## config.mk

```make
export PLATFORM = ihp-sg13g2
export DESIGN_NAME = imem_axi_read_master
export DESIGN_NICKNAME = d
export VERILOG_FILES = /design/src/rtl/imem_axi_read_master.sv
export SDC_FILE = /design/constraint.sdc
export NUM_CORES = 1
export LEC_CHECK = 0
export ABC_AREA = 1
export BUFFER_PORTS_ARGS = -buffer_cell sg13g2_buf_2
export CORE_MARGIN = 20
export CORE_UTILIZATION = 47
export DETAILED_ROUTE_END_ITERATION = 10
export PLACE_DENSITY = 0.86
export SETUP_SLACK_MARGIN = 0.05
export SLEW_MARGIN = 20
export SYNTH_ARGS = -nofsm -noshare
export SYNTH_HDL_FRONTEND = slang
export SYNTH_SLANG_ARGS = --single-unit
```

## constraint.sdc

```tcl
create_clock -name ACLK -period 1 [get_ports ACLK]
set_input_delay 0.05 -clock ACLK [delete_from_list [all_inputs] [get_ports ACLK]]
set_output_delay 0.05 -clock ACLK [all_outputs]
set_load 0.05 [all_outputs]
```

## src/rtl/imem_axi_read_master.sv

```systemverilog
// -----------------------------------------------------------------------------
// imem_axi_read_master
//
// AXI4 read-only master (Master 0) behind the CPU instruction-fetch port.
// Each fetch request becomes one single-beat INCR read (ARLEN=0, 4-byte beat).
// The fetched word is returned on imem_rdata together with a one-cycle
// imem_rdata_handshake pulse. fetch_stall holds the pipeline while a fetch is
// in flight.
//
// Build option:
//   IMEM_AXI_RESP_CHECK_EN - when defined, an accepted beat with SLVERR or
//   DECERR loads a NOP into imem_rdata and sets the sticky fetch_err flag.
//   When undefined, RRESP is ignored and fetch_err is tied low.
//
// Ports:
//   ACLK, ARESETn          clock, asynchronous active-low reset
//   imem_addr, imem_ren    fetch address and request from the core
//   imem_rdata             last fetched instruction (NOP after reset)
//   imem_raddr_handshake   pulse on the AR handshake
//   imem_rdata_handshake   pulse in the cycle imem_rdata presents new data
//   fetch_stall            high while a fetch is pending
//   fetch_err              sticky response-error flag
//   AR* / R*               AXI4 read address and read data channels
// -----------------------------------------------------------------------------
module imem_axi_read_master #(
  parameter int ADDR_W    = 32,
  parameter int DATA_W    = 32,
  parameter int ID_W      = 4,
  parameter int MASTER_ID = 0
) (
  input  logic              ACLK,
  input  logic              ARESETn,
  input  logic [ADDR_W-1:0] imem_addr,
  input  logic              imem_ren,
  output logic [DATA_W-1:0] imem_rdata,
  output logic              imem_raddr_handshake,
  output logic              imem_rdata_handshake,
  output logic              fetch_stall,
  output logic              fetch_err,
  output logic [ID_W-1:0]   ARID,
  output logic [ADDR_W-1:0] ARADDR,
  output logic [7:0]        ARLEN,
  output logic [2:0]        ARSIZE,
  output logic [1:0]        ARBURST,
  output logic              ARVALID,
  input  logic              ARREADY,
  input  logic [ID_W-1:0]   RID,
  input  logic [DATA_W-1:0] RDATA,
  input  logic [1:0]        RRESP,
  input  logic              RLAST,
  input  logic              RVALID,
  output logic              RREADY
);

  typedef enum logic [1:0] {
    S_IDLE = 2'd0,
    S_ADDR = 2'd1,
    S_DATA = 2'd2,
    S_DONE = 2'd3
  } state_t;

  localparam logic [DATA_W-1:0] NOP_INSN = DATA_W'(32'h0000_0013);

  state_t            r_state;
  state_t            w_next_state;
  logic [ADDR_W-1:0] r_addr;
  logic              r_arvalid;
  logic              r_rready;
  logic [DATA_W-1:0] r_rdata;
  logic              w_ar_hs;
  logic              w_r_hs;

  // ARVALID/RREADY are flops that mirror "state is ADDR/DATA", so the
  // handshakes can be qualified by them directly.
  assign w_ar_hs = r_arvalid & ARREADY;
  assign w_r_hs  = r_rready  & RVALID;

  // ---------------------------------------------------------------------------
  // State register (plus registered state decodes for ARVALID / RREADY)
  // ---------------------------------------------------------------------------
  always_ff @(posedge ACLK or negedge ARESETn) begin
    if (!ARESETn) begin
      r_state   <= S_IDLE;
      r_arvalid <= 1'b0;
      r_rready  <= 1'b0;
    end else begin
      // NOTE: sequential state uses non-blocking assignments so every flop
      // samples the pre-edge values regardless of statement order.
      r_state   <= w_next_state;
      r_arvalid <= (w_next_state == S_ADDR);
      r_rready  <= (w_next_state == S_DATA);
    end
  end

  // ---------------------------------------------------------------------------
  // Next-state logic
  // ---------------------------------------------------------------------------
  always_comb begin
    // NOTE: default first so no path through the case leaves the signal
    // unassigned, which would infer a latch.
    w_next_state = r_state;
    case (r_state)
      S_IDLE:  if (imem_ren) w_next_state = S_ADDR;
      S_ADDR:  if (w_ar_hs)  w_next_state = S_DATA;
      // ARLEN=0: the first accepted beat is the last one, RLAST not needed.
      S_DATA:  if (w_r_hs)   w_next_state = S_DONE;
      S_DONE:                w_next_state = S_IDLE;
      default:               w_next_state = S_IDLE;
    endcase
  end

  // ---------------------------------------------------------------------------
  // Output decode
  // ---------------------------------------------------------------------------
  always_comb begin
    imem_raddr_handshake = w_ar_hs;
    imem_rdata_handshake = (r_state == S_DONE);
    fetch_stall          = (r_state == S_ADDR) || (r_state == S_DATA) ||
                           ((r_state == S_IDLE) && imem_ren);
  end

  // Fetch address is captured word-aligned, only when leaving IDLE, so later
  // PC changes cannot disturb an outstanding request.
  always_ff @(posedge ACLK or negedge ARESETn) begin
    if (!ARESETn) begin
      r_addr <= '0;
    end else if ((r_state == S_IDLE) && imem_ren) begin
      r_addr <= {imem_addr[ADDR_W-1:2], 2'b00};
    end
  end

  // Returned instruction. It is architecturally visible right after reset,
  // so it resets to a NOP rather than being left undefined.
  // NOTE: this data register is reset on purpose; plain storage arrays
  // without architectural reset values are normally left unreset.
  always_ff @(posedge ACLK or negedge ARESETn) begin
    if (!ARESETn) begin
      r_rdata <= NOP_INSN;
    end else if (w_r_hs) begin
`ifdef IMEM_AXI_RESP_CHECK_EN
      r_rdata <= RRESP[1] ? NOP_INSN : RDATA;
`else
      r_rdata <= RDATA;
`endif
    end
  end

`ifdef IMEM_AXI_RESP_CHECK_EN
  logic r_fetch_err;

  // SLVERR (2'b10) and DECERR (2'b11) both have RRESP[1] set.
  always_ff @(posedge ACLK or negedge ARESETn) begin
    if (!ARESETn) begin
      r_fetch_err <= 1'b0;
    end else if (w_r_hs && RRESP[1]) begin
      r_fetch_err <= 1'b1;
    end
  end

  assign fetch_err = r_fetch_err;

  logic w_unused;
  assign w_unused = ^{RID, RLAST, imem_addr[1:0]};
`else
  assign fetch_err = 1'b0;

  logic w_unused;
  assign w_unused = ^{RID, RLAST, RRESP, imem_addr[1:0]};
`endif

  assign imem_rdata = r_rdata;
  assign ARID       = ID_W'(MASTER_ID);
  assign ARADDR     = r_addr;
  assign ARLEN      = 8'd0;
  assign ARSIZE     = 3'b010;
  assign ARBURST    = 2'b01;
  assign ARVALID    = r_arvalid;
  assign RREADY     = r_rready;

endmodule

```

== After elaboration in Yosys (flattened, before gate mapping) ==
Cells that the tools add are included.

* Word-level logic and storage cells: 20
* Flip-flop bits (word level): 66
* Input bits: 76
* Output and inout bits: 87

* Reductions and logical operators: 4
* Equal/unequal tests: 5
* Muxes and demuxes: 4
* Bitwise logic cells: 2

{| class="wikitable"
|+ Operators by type and width
! operator !! count
|-
| 2-bit case mux with 4 select lines || 1
|-
| 2-bit equality test (second input constant) || 3
|-
| 2-bit 2-to-1 mux || 3
|-
| 2-bit by 1-bit equality test with 1-bit output (second input constant) || 2
|-
| 1-bit bitwise AND || 2
|-
| 2-bit logical NOT || 1
|-
| 1-bit logical OR || 2
|-
| 1-bit logical AND || 1
|}

== Longest topological paths before layout ==
Gate-level depths: netlist of run 1.

* Depth after elaboration: 4
* Mapped depth: 6
* Depth with buffers taken out: 5

== Worst setup path after synthesis of run 1 ==
OpenSTA, ideal clock, no wires.

* Path kind: register to register
* Start point: register r_arvalid (netlist: ARVALID)
* End point: register r_rready (netlist: RREADY)
* Data arrival time: 815 ps
* Stages on the path, launching flop included: 6
* Required time: 884 ps
* Path slack: 69 ps
* Setup time: 116 ps
* Clock period less this slack: 931 ps
* Cells stage by stage: dfrbpq_1 -> nand2_1 -> inv_1 -> nand2_1 -> nand2_1 -> and2_1

* Word-level cells in the longest chain between the ends: 4

{| class="wikitable"
|+ RTL lines
! element !! line !! text
|-
| from (decl) || 67 || <nowiki>logic r_arvalid;</nowiki>
|-
| from (signal assigned) || 90 || <nowiki>r_arvalid <= (w_next_state == S_ADDR);</nowiki>
|-
| 1-bit bitwise AND || 75 || <nowiki>assign w_ar_hs = r_arvalid & ARREADY;</nowiki>
|-
| via imem_raddr_handshake || 36 || <nowiki>output logic imem_raddr_handshake,</nowiki>
|-
| 2-bit 2-to-1 mux || 104 || <nowiki>S_ADDR: if (w_ar_hs) w_next_state = S_DATA;</nowiki>
|-
| 2-bit case mux with 4 select lines || 102 || <nowiki>case (r_state)</nowiki>
|-
| via w_next_state[1] || 65 || <nowiki>state_t w_next_state;</nowiki>
|-
| 2-bit equality test || 91 || <nowiki>r_rready <= (w_next_state == S_DATA);</nowiki>
|-
| to (signal assigned) || 91 ||
|-
| to (decl) || 68 || <nowiki>logic r_rready;</nowiki>
|}

The timed path passes the listed nets, and every way through them passes these cells.
A chain may end at the register's enable or synchronous reset.

== Worst setup path after layout of run 1 ==
* Start point: register r_state[0]
* End point: output port fetch_stall

* Word-level cells in the longest chain between the ends: 3
* Elaborated cells between the ends (all ways): 6

{| class="wikitable"
|+ RTL lines
! element !! line !! text
|-
| from (decl) || 64 || <nowiki>state_t r_state;</nowiki>
|-
| from (signal assigned) || 89 || <nowiki>r_state <= w_next_state;</nowiki>
|-
| 2-bit by 1-bit equality test with 1-bit output (tied with other cells) || 118 || <nowiki>fetch_stall = (r_state == S_ADDR) || (r_state == S_DATA) ||</nowiki>
|-
| 1-bit logical OR / 1-bit logical AND (equally long branches) || 118, 119 ||
|-
| 1-bit logical OR (*) || 118 ||
|-
| to (decl) || 38 || <nowiki>output logic fetch_stall,</nowiki>
|}

Every way passes the cells marked *; elsewhere a longest branch is shown, timed or not.

==> results of run 1 <==
## through the flow
step | worst slack, ns | hold slack (ns)
after floorplan | 0.0688 | 0.131
after global placement | 0.139 | 0.201
after detailed placement | 0.0928 | 0.204
after CTS | 0.0531 | 0.0752
after global routing | 0.00198 | 0.0693
final | 0.0549 | 0.0822
## state kept, by name (all words and copies together), names as in the netlist
register,count
ARVALID,1
ARADDR,30
RREADY,1
imem_rdata,32
r_state,2
## critical path, stage by stage, from the launching register on
cell,delay (ns)
dfrbpq_2,0.21
inv_4,0.04
nand2_2,0.05
nor2b_1,0.08
o21ai_1,0.04
buf_4,0.16
## cell type report
cell class | instances | share of cell area, %
repair buffers | 233 | 32.5
flip-flops and latches | 66 | 40.7
inverters | 37 | 2.62
clock buffers | 17 | 4.92
multi-input cells | 111 | 16.5
clock inverters | 14 | 0.957
tie cells | 20 | 1.82
## Yosys cell counts
cell type,n
inv_1,36
buf_8,8
nand2_1,10
nor2_1,3
and2_1,1
nand2_2,31
a21oi_1,1
inv_2,1
nor3_2,1
o21ai_1,34
nor2b_1,1
tielo,1
buf_16,3
dfrbpq_1,66
mux2_1,29
buf_1,20
tiehi,1
## routing by layer
layer / up-vias / track usage, %
Metal3: 62 / 11.3
Metal1: 1284 / -
Metal2: 1137 / 26.7
Metal4: 0 / 0.0435
Metal5: - / 0
## cells by family (layout without fill, tap and decap cells)
family | count (synthesis) | after routing | synth area share [%]
other | 2 | 20 | 0.277
flip-flops | 66 | 66 | 61.8
buffers and inverters | 68 | 301 | 12.9
AO/OA/AOI/OAI | 35 | 35 | 6.07
multiplexers | 29 | 29 | 10.1
AND/OR/NAND/NOR | 47 | 47 | 8.91
## repair_timing
item | CTS | global route
gates resized for setup | 6 | 4
endpoints found under the setup margin | 1 | 3
hold buffers | 64 | 0
pin swaps | 0 | 1
hold endpoints to repair | 66 | 0
setup buffers | 2 | 1
## worst max-delay path by stage
| stage | endpoint | slack (ns) | depth (start not counted) |
|---|---|---|---|
| 6_report | fetch_stall | 0.05 | 5 |
| 4_1_cts | fetch_stall | 0.05 | 5 |
| 5_1_grt | fetch_stall | 0.002 | 5 |
| 2_1_floorplan | RREADY$_DFF_PN0_ | 0.07 | 5 |
| 3_5_place_dp | ARADDR[26]$_DFFE_PN0P_ | 0.09 | 5 |
| 3_3_place_gp | ARADDR[24]$_DFFE_PN0P_ | 0.14 | 5 |
## power groups by stage
stage | Clock (uW) | Combinational, uW | Sequential, uW
floorplan | 0 | 1630 | 7640
global placement | 0 | 4680 | 5730
detailed placement | 0 | 4760 | 5770
CTS | 2060 | 4970 | 5760
global route | 2180 | 5300 | 5870
finish | 2030 | 5030 | 5790
==> impl_metrics.py, run 1 <==
metrics = {
    "synth": {
        "yosys-top-cells-area": "dfrbpq_1, mux2_1, nand2_2",
        "ys_ff_latch": 66,
        "synth_top_cell_by_area": "dfrbpq_1",
        "synth-seq-area-share_pct": 61.8,
        "avgSynthCellArea_um2": 21.2,
        "syn_inst": 247,
        "syn_area_um2": 5230,
        "ys_types": 17,
        "synth_top_area_share_pct": 61.8,
        "ys_warn_count": 1,
    },
    "floorplanning": {
        "core-area_um2": 10700,
        "die_area_um2": 21200,
        "die_h_um": 145,
        "n_tap_cell": 0,
        "std_cell_rows": 27,
        "io_pins": 163,
        "die_w_um": 145,
        "start_util_pct": 48.8,
    },
    "route": {
        "drtIter0Drc": 167,
        "vias_per_cell": 4.99,
        "top_layer": "Metal4",
        "antenna_left": 0,
        "wl_metal3_um": 5120,
        "firstDrtPassIters": 4,
        "wl_metal2_um": 8440,
        "drc": 0,
        "route.vias.total": 2483,
        "wirelength_um": 13900,
        "wl_per_cell_um": 27.8,
        "metal4_length_um": 299,
    },
    "sta": {
        "setup_tns_ns": 0,
        "drv_slew": 0,
        "finClkSkew_ns": 0.00418,
        "fmax_mhz": 1060,
        "drv_fanout": 1,
        "rsz0062_at_grt": "yes",
        "finalCritPeriodShare_pct": 94.5,
        "finalSetupViolations": 0,
        "period_needed_ns": 0.945,
        "relSlewSlack_pct": 90.7,
        "hold_violations": 0,
        "worst_pin_slew_ns": 0.233,
    },
    "layout": {
        "drive_gt1_share_pct": 39.8,
        "n_antenna_cell": 0,
        "layout_common_cells": "buf_2, dfrbpq_1, dlygate4sd3_1",
        "fin_util_pct": 74.2,
        "multi_input_area_um2": 1320,
        "layout_commonest_cell": "buf_2",
        "seq_area_um2": 3240,
        "fin_area_um2": 7960,
        "nets": 562,
        "finalNonFillerCells": 498,
        "nFillCells": 428,
        "area_delta_synth_final_pct": 52.2,
    },
    "critical_path": {
        "critPathRequiredTime_ns": 0.95,
        "r2r_cells": 5,
        "cp-end-kind": "output port",
        "cp.arrival_ns": 0.90,
        "path_class": "register to output port",
        "worstSetupStartpointType": "register",
        "reg2reg_from": "r_state[0]$_DFF_PN0_",
        "crit_start": "r_state[0]$_DFF_PN0_",
        "r2r_slack_ns": 0.10,
        "rr_endpoint": "ARADDR[31]$_DFFE_PN0P_",
        "crit_fanout": 3,
    },
    "power": {
        "internal_power_uw": 8240,
        "p_sw_share_pct": 35.8,
        "total_power_uw": 12800,
        "switchingPower_uw": 4600,
        "p_leak_uw": 0.254,
        "power.density_nw_per_um2": 1610,
        "combPwrFrac_pct": 39.2,
        "peakVddDrop_mv": 16.7,
        "pwr-share-clk_pct": 15.8,
        "seqPwrFrac_pct": 45.0,
    },
    "global_routing": {
        "grt_pass1_vias": 2594,
        "grt_max_degree": 17,
        "grt_usage_pct": 9.01,
        "grt_pass1_wl_um": 20500,
        "antenna_found_initial": 0,
        "grt.overflow.total": 0,
    },
    "clock_tree": {
        "htreeDepth": 4,
        "clk_pin_slew_ns": 0.03,
        "cts_tree": "done",
        "cts_made_buffers": 17,
        "cts.sinks": 66,
        "clk_latency_ns": 0.33,
        "clock_path_buffers": 2,
        "cts_root_buf": "buf_4",
    },
    "worst_hold_path": {
        "worstHoldStart": "imem_ren",
        "hp-class": "input port to register",
        "hold_end": "ARADDR[2]$_DFFE_PN0P_",
        "holdPathStages": 6,
    },
    "placed_design": {
        "port_buffers": 133,
        "post_dp_cell_area_um2": 6390,
        "dp_hpwl_um": 9310,
        "dp_cells": 400,
        "gp_congestion": 0.571,
    },
    "outcome": {
        "status": "finished with violations",
        "violations": "fanout limit",
    },
    "run": {
        "maxCapViolCount": 0,
    },
}
No activity file was read; power rests on OpenSTA's default activity.
==> run 2: changes to the inputs <==
--- a/config.mk
+++ b/config.mk
@@ -8,9 +8,9 @@
 export ABC_AREA = 1
 export BUFFER_PORTS_ARGS = -buffer_cell sg13g2_buf_2
 export CORE_MARGIN = 20
-export CORE_UTILIZATION = 47
+export CORE_UTILIZATION = 50
 export DETAILED_ROUTE_END_ITERATION = 10
-export PLACE_DENSITY = 0.86
+export PLACE_DENSITY = 0.91
 export SETUP_SLACK_MARGIN = 0.05
 export SLEW_MARGIN = 20
 export SYNTH_ARGS = -nofsm -noshare
==> constraint.sdc (replaced) <==
create_clock -name ACLK -period 1.15 [get_ports ACLK]
set_input_delay 0.0575 -clock ACLK [delete_from_list [all_inputs] [get_ports ACLK]]
set_output_delay 0.0575 -clock ACLK [all_outputs]
set_load 0.05 [all_outputs]
==> run 2 against run 1 <==
- highest routed layer unchanged
- wire length up 0.25%
- clock power decreased by 14%
- flip-flop and latch count unchanged
- global-route usage up 0.46 points
- first-iteration DRC count down 25%
- clock-buffer cell count did not move
- cell area is 1.2% lower
- the flow still finishes with violations (fanout limit)
- clock skew is 0.0015 ns lower
- power is 14% lower
==> impl_metrics.py, run 2 (synthesis results as in run 1) <==
metrics = {
    "outcome": {
        "status": "finished with violations",
        "violations": "fanout limit",
    },
    "layout": {
        "largest_reg_flops": 32,
        "nFillCells": 354,
        "layout_common_cells": "buf_2, dfrbpq_1, dlygate4sd3_1",
        "layout_commonest_cell": "buf_2",
        "multi_input_area_um2": 1320,
        "seq_area_um2": 3230,
        "nets": 554,
        "area_delta_synth_final_pct": 50.3,
        "fin_util_pct": 78.6,
        "drive_gt1_share_pct": 39.4,
        "n_antenna_cell": 0,
        "fin_area_um2": 7860,
    },
    "global_routing": {
        "grtUsagemetal3_pct": 13.3,
        "grt_use_metal4_pct": 0.608,
        "antenna_found_initial": 0,
        "use_metal2_pct": 25.5,
        "grt_usage_pct": 9.47,
        "grt_max_degree": 17,
        "grt_pass1_vias": 2540,
        "grt.overflow.total": 0,
        "grt_pass1_wl_um": 19800,
        "grt-busiest-layer": "Metal2",
    },
    "route": {
        "firstDrtPassIters": 4,
        "wl_per_cell_um": 28.4,
        "route.vias.total": 2455,
        "metal4_length_um": 452,
        "antenna_left": 0,
        "vias_per_cell": 5.01,
        "wl_metal2_um": 7820,
        "drtIter0Drc": 126,
        "wirelength_um": 13900,
        "wl_metal3_um": 5620,
        "drc": 0,
    },
    "sta": {
        "hold_violations": 0,
        "rsz0062_at_grt": "yes",
        "drv_fanout": 1,
        "finalCritPeriodShare_pct": 87.7,
        "drv_slew": 0,
        "setup_tns_ns": 0,
        "finalSetupViolations": 0,
        "relSlewSlack_pct": 91.0,
        "worst_pin_slew_ns": 0.226,
        "period_needed_ns": 1.01,
        "fmax_mhz": 991,
        "finClkSkew_ns": 0.00273,
    },
    "clock_tree": {
        "cts_tree": "done",
        "cts_made_buffers": 17,
        "htreeDepth": 4,
        "clock_path_buffers": 2,
        "clk_latency_ns": 0.33,
        "cts_root_buf": "buf_4",
        "cts.sinks": 66,
        "clk_pin_slew_ns": 0.03,
        "cts_setup_buffers": 0,
    },
    "power": {
        "internal_power_uw": 7120,
        "switchingPower_uw": 3970,
        "pwr-share-clk_pct": 15.7,
        "seqPwrFrac_pct": 45.3,
        "p_leak_uw": 0.217,
        "p_sw_share_pct": 35.8,
        "peakVddDrop_mv": 19.0,
        "combPwrFrac_pct": 39.0,
        "power.density_nw_per_um2": 1410,
    },
    "floorplanning": {
        "io_pins": 163,
        "die_h_um": 142,
        "start_util_pct": 52.3,
        "die_area_um2": 20200,
        "core-area_um2": 10000,
        "die_w_um": 142,
        "n_tap_cell": 0,
        "std_cell_rows": 26,
    },
    "placed_design": {
        "port_buffers": 133,
        "gp_congestion": 0.581,
        "post_dp_cell_area_um2": 6350,
        "dp_hpwl_um": 9260,
    },
    "critical_path": {
        "cp.arrival_ns": 0.95,
        "worstSetupStartpointType": "register",
        "crit_fanout": 4,
        "critPathRequiredTime_ns": 1.09,
        "path_class": "register to output port",
        "slowest_delay_ns": 0.21,
        "cp-end-kind": "output port",
        "critPathSlowestCell": "dfrbpq_1",
        "crit_chain": "inv_2 > nand2_2 > nor2b_1 > o21ai_1 > buf_4",
    },
    "worst_hold_path": {
        "hp-class": "input port to register",
    },
    "run": {
        "maxCapViolCount": 0,
    },
}
run 2: cell count changes in the layout (fill, tap and decap cells not counted), sizes merged:
cell and delta:
buf -7, dlygate4sd3 -1
run 2: final cells by class:
cell class                 count  area share [%]
timing repair buffer         225            31.7
sequential                    66            41.1
clock inverter                14           0.969
tie                           20            1.85
clock buffer                  17            4.98
multi-input combinational    111            16.8
inverter                      37            2.61
run 2: path summary, 6_finish.rpt:
kind / startpoint / endpoint / slack, ns / depth (start not counted)
max in group asynchronous: ARESETn / ARADDR[2]$_DFFE_PN0P_ / 0.74 / 3
max reg2reg: r_state[1]$_DFF_PN0_ / ARADDR[28]$_DFFE_PN0P_ / 0.16 / 5
min in group asynchronous: ARESETn / imem_rdata[27]$_DFFE_PN0P_ / 0.10 / 2
max: r_state[0]$_DFF_PN0_ / fetch_stall / 0.14 / 5
min: RVALID / imem_rdata[23]$_DFFE_PN0P_ / 0.06 / 3
min reg2reg: ARADDR[3]$_DFFE_PN0P_ / ARADDR[3]$_DFFE_PN0P_ / 0.30 / 2
run 2: timing repair:
item                                    in CTS  in global routing
endpoints found under the setup margin       0                  1
resized for setup                            0                  4
hold buffers                                63                  0
endpoints found under the hold margin       64                  0
run 2: per-stage QoR:
step                hold slack (ns)  instances  total power (uW)  setup WS, ns
floorplan                     0.139        265              8060         0.219
global placement              0.211        396              9040         0.206
detailed placement            0.212        396              9140         0.162
CTS                          0.0451        490             11000        0.0634
global route                 0.0345        490             11500        0.0348
finish                       0.0578        490             11100         0.141
run 2: power groups by stage:
stage	sequential, uW	clock, uW	combinational (uW)
floorplan	6640	0	1420
global placement	4970	0	4070
detailed placement	5020	0	4120
CTS	4990	1770	4280
global route	5090	1870	4570
finish	5020	1740	4330
run 2: layer usage:
layer   share of wire [%]  up-vias
Metal5                  0        -
Metal4                3.3        0
Metal3                 40       68
Metal2                 56     1116
Metal1                  -     1271
run 2: critical path: cells and delay by family (launching register included):
| kind | cells | cell delay [ns] |
|---|---|---|
| buffers and inverters | 2 | 0.21 |
| DFF | 1 | 0.21 |
| and+or+nand+nor | 2 | 0.14 |
| AOI/OAI and AO/OA | 1 | 0.05 |
==> run 3: changes to the inputs <==
--- a/config.mk
+++ b/config.mk
@@ -9,6 +9,7 @@
 export BUFFER_PORTS_ARGS = -buffer_cell sg13g2_buf_2
 export CORE_MARGIN = 20
 export CORE_UTILIZATION = 50
+export CTS_BUF_LIST = sg13g2_buf_16
 export DETAILED_ROUTE_END_ITERATION = 10
 export PLACE_DENSITY = 0.91
 export SETUP_SLACK_MARGIN = 0.05
==> run 3 against run 2 <==
- the run still ends with fanout limit unresolved
- flip-flop and latch count unchanged
- clock skew up 0.0021 ns
- fmax up 2.5%
- register-to-register slack about the same
- clock-buffer cell count unchanged
- clock power up 71%
- critical path type is now register to register
==> impl_metrics.py, run 3 (synthesis results as in run 1) <==
metrics = {
    "outcome": {
        "status": "finished with violations",
        "violations": "fanout limit",
    },
    "floorplanning": {
        "core-area_um2": 10000,
        "start_util_pct": 52.3,
        "die_area_um2": 20200,
        "io_pins": 163,
        "n_tap_cell": 0,
        "die_h_um": 142,
        "die_w_um": 142,
        "std_cell_rows": 26,
    },
    "sta": {
        "setup_tns_ns": 0,
        "relSlewSlack_pct": 90.6,
        "finalSetupViolations": 0,
        "drv_fanout": 1,
        "finClkSkew_ns": 0.00487,
        "hold_violations": 0,
        "fmax_mhz": 1020,
        "worst_pin_slew_ns": 0.235,
        "period_needed_ns": 0.984,
        "drv_slew": 0,
        "rsz0062_at_grt": "no",
        "finalCritPeriodShare_pct": 85.5,
    },
    "clock_tree": {
        "clock_path_buffers": 2,
        "htreeDepth": 4,
        "cts_tree": "done",
        "cts_setup_buffers": 0,
        "cts_root_buf": "buf_16",
        "cts.sinks": 66,
        "clk_pin_slew_ns": 0.02,
        "cts_made_buffers": 17,
        "clk_latency_ns": 0.21,
    },
    "layout": {
        "layout_common_cells": "buf_2, dfrbpq_1, inv_1",
        "nets": 497,
        "n_antenna_cell": 0,
        "area_delta_synth_final_pct": 39.5,
        "largest_reg_flops": 32,
        "layout_commonest_cell": "buf_2",
        "finalNonFillerCells": 433,
        "drive_gt1_share_pct": 43.9,
    },
    "route": {
        "vias_per_cell": 4.84,
        "wirelength_um": 11500,
        "route.vias.total": 2096,
        "drc": 0,
        "drtIter0Drc": 63,
        "firstDrtPassIters": 4,
        "antenna_left": 0,
        "wl_per_cell_um": 26.6,
    },
    "global_routing": {
        "grt_pass1_wl_um": 16600,
        "grtUsagemetal3_pct": 12.4,
        "grt-busiest-layer": "Metal2",
        "use_metal2_pct": 19.4,
        "antenna_found_initial": 0,
        "grt_max_degree": 17,
        "grt_use_metal4_pct": 0,
        "grt.overflow.total": 0,
        "grt_usage_pct": 7.75,
        "grt_pass1_vias": 2261,
    },
    "run": {
        "maxCapViolCount": 0,
    },
    "placed_design": {
        "dp_cells": 396,
        "port_buffers": 133,
        "dp_hpwl_um": 9260,
        "gp_congestion": 0.581,
    },
    "power": {
        "combPwrFrac_pct": 34.1,
        "power.density_nw_per_um2": 1660,
        "seqPwrFrac_pct": 41.3,
        "pwr-share-clk_pct": 24.6,
        "switchingPower_uw": 4020,
        "internal_power_uw": 8100,
        "peakVddDrop_mv": 17.2,
        "p_sw_share_pct": 33.2,
        "p_leak_uw": 0.238,
    },
    "critical_path": {
        "critPathRequiredTime_ns": 1.22,
        "path_class": "register to register",
        "cp.arrival_ns": 1.05,
        "crit_fanout": 8,
        "worstSetupStartpointType": "register",
        "cp-end-kind": "register",
    },
    "worst_hold_path": {
        "hp-class": "input port to register",
    },
}
==> run 3: cell types whose count changed in the layout (fill, tap and decap cells not counted), sizes merged <==
cell / before / now
dlygate4sd3: 63 / 6
==> run 3: stage by stage <==
step / setup WS, ns / utilization [%] / hold slack (ns) / power (uW) / cell area (um^2)
after floorplan: 0.219 / - / 0.139 / 8060 / 5360
after CTS: 0.151 / 72.8 / 0.00297 / 12200 / 7280
after global routing: 0.0751 / 73.0 / 0.00326 / 12600 / 7300
final: 0.166 / 73.0 / 0.0128 / 12100 / 7300
after detailed placement: 0.162 / 63.5 / 0.212 / 9140 / 6350
after global placement: 0.206 / 63.5 / 0.211 / 9040 / 6350
==> run 3: critical path, cell delays in order (launching register included) <==
cell	delay, ns
dfrbpq_1	0.20
nor3_2	0.14
buf_1	0.17
buf_1	0.21
nand2_2	0.08
o21ai_1	0.05
==> run 3: worst paths after layout <==
kind | from | end | slack [ns] | depth (start not counted)
max | r_state[0]$_DFF_PN0_ | ARADDR[28]$_DFFE_PN0P_ | 0.17 | 5
min | imem_addr[22] | ARADDR[22]$_DFFE_PN0P_ | 0.01 | 3
max reg2reg | r_state[0]$_DFF_PN0_ | ARADDR[28]$_DFFE_PN0P_ | 0.17 | 5
min reg2reg | imem_rdata[1]$_DFFE_PN1P_ | imem_rdata[1]$_DFFE_PN1P_ | 0.29 | 2
max in group asynchronous | ARESETn | ARADDR[2]$_DFFE_PN0P_ | 0.62 | 3
min in group asynchronous | ARESETn | imem_rdata[8]$_DFFE_PN0P_ | 0.21 | 2
==> run 3: metal layers <==
metal | up-vias | wire, um
Metal1 | 1155 | -
Metal5 | - | 0
Metal2 | 923 | 6280
Metal3 | 18 | 5170
Metal4 | 0 | 63
==> run 3: timing repair <==
action,CTS,global route
endpoints found under the hold margin,5,1
resized for setup,0,0
hold buffers,5,1
endpoints found under the setup margin,0,0
==> run 3: cell type report <==
type	count	area (um^2)
flip-flops and latches	66	3230
fillers	417	2700
repair buffers	168	1560
multi-input cells	111	1310
clock buffers	17	771
inverters	37	203
tie cells	20	145
clock inverters	14	76.2
==> run 3: power by group through the flow <==
stage	Combinational, uW	Sequential [uW]	Clock, uW
after global routing	4370	5080	3110
after CTS	4170	5000	3020
final	4130	5000	2980
after global placement	4070	4970	0
after floorplan	1420	6640	0
after detailed placement	4120	5020	0
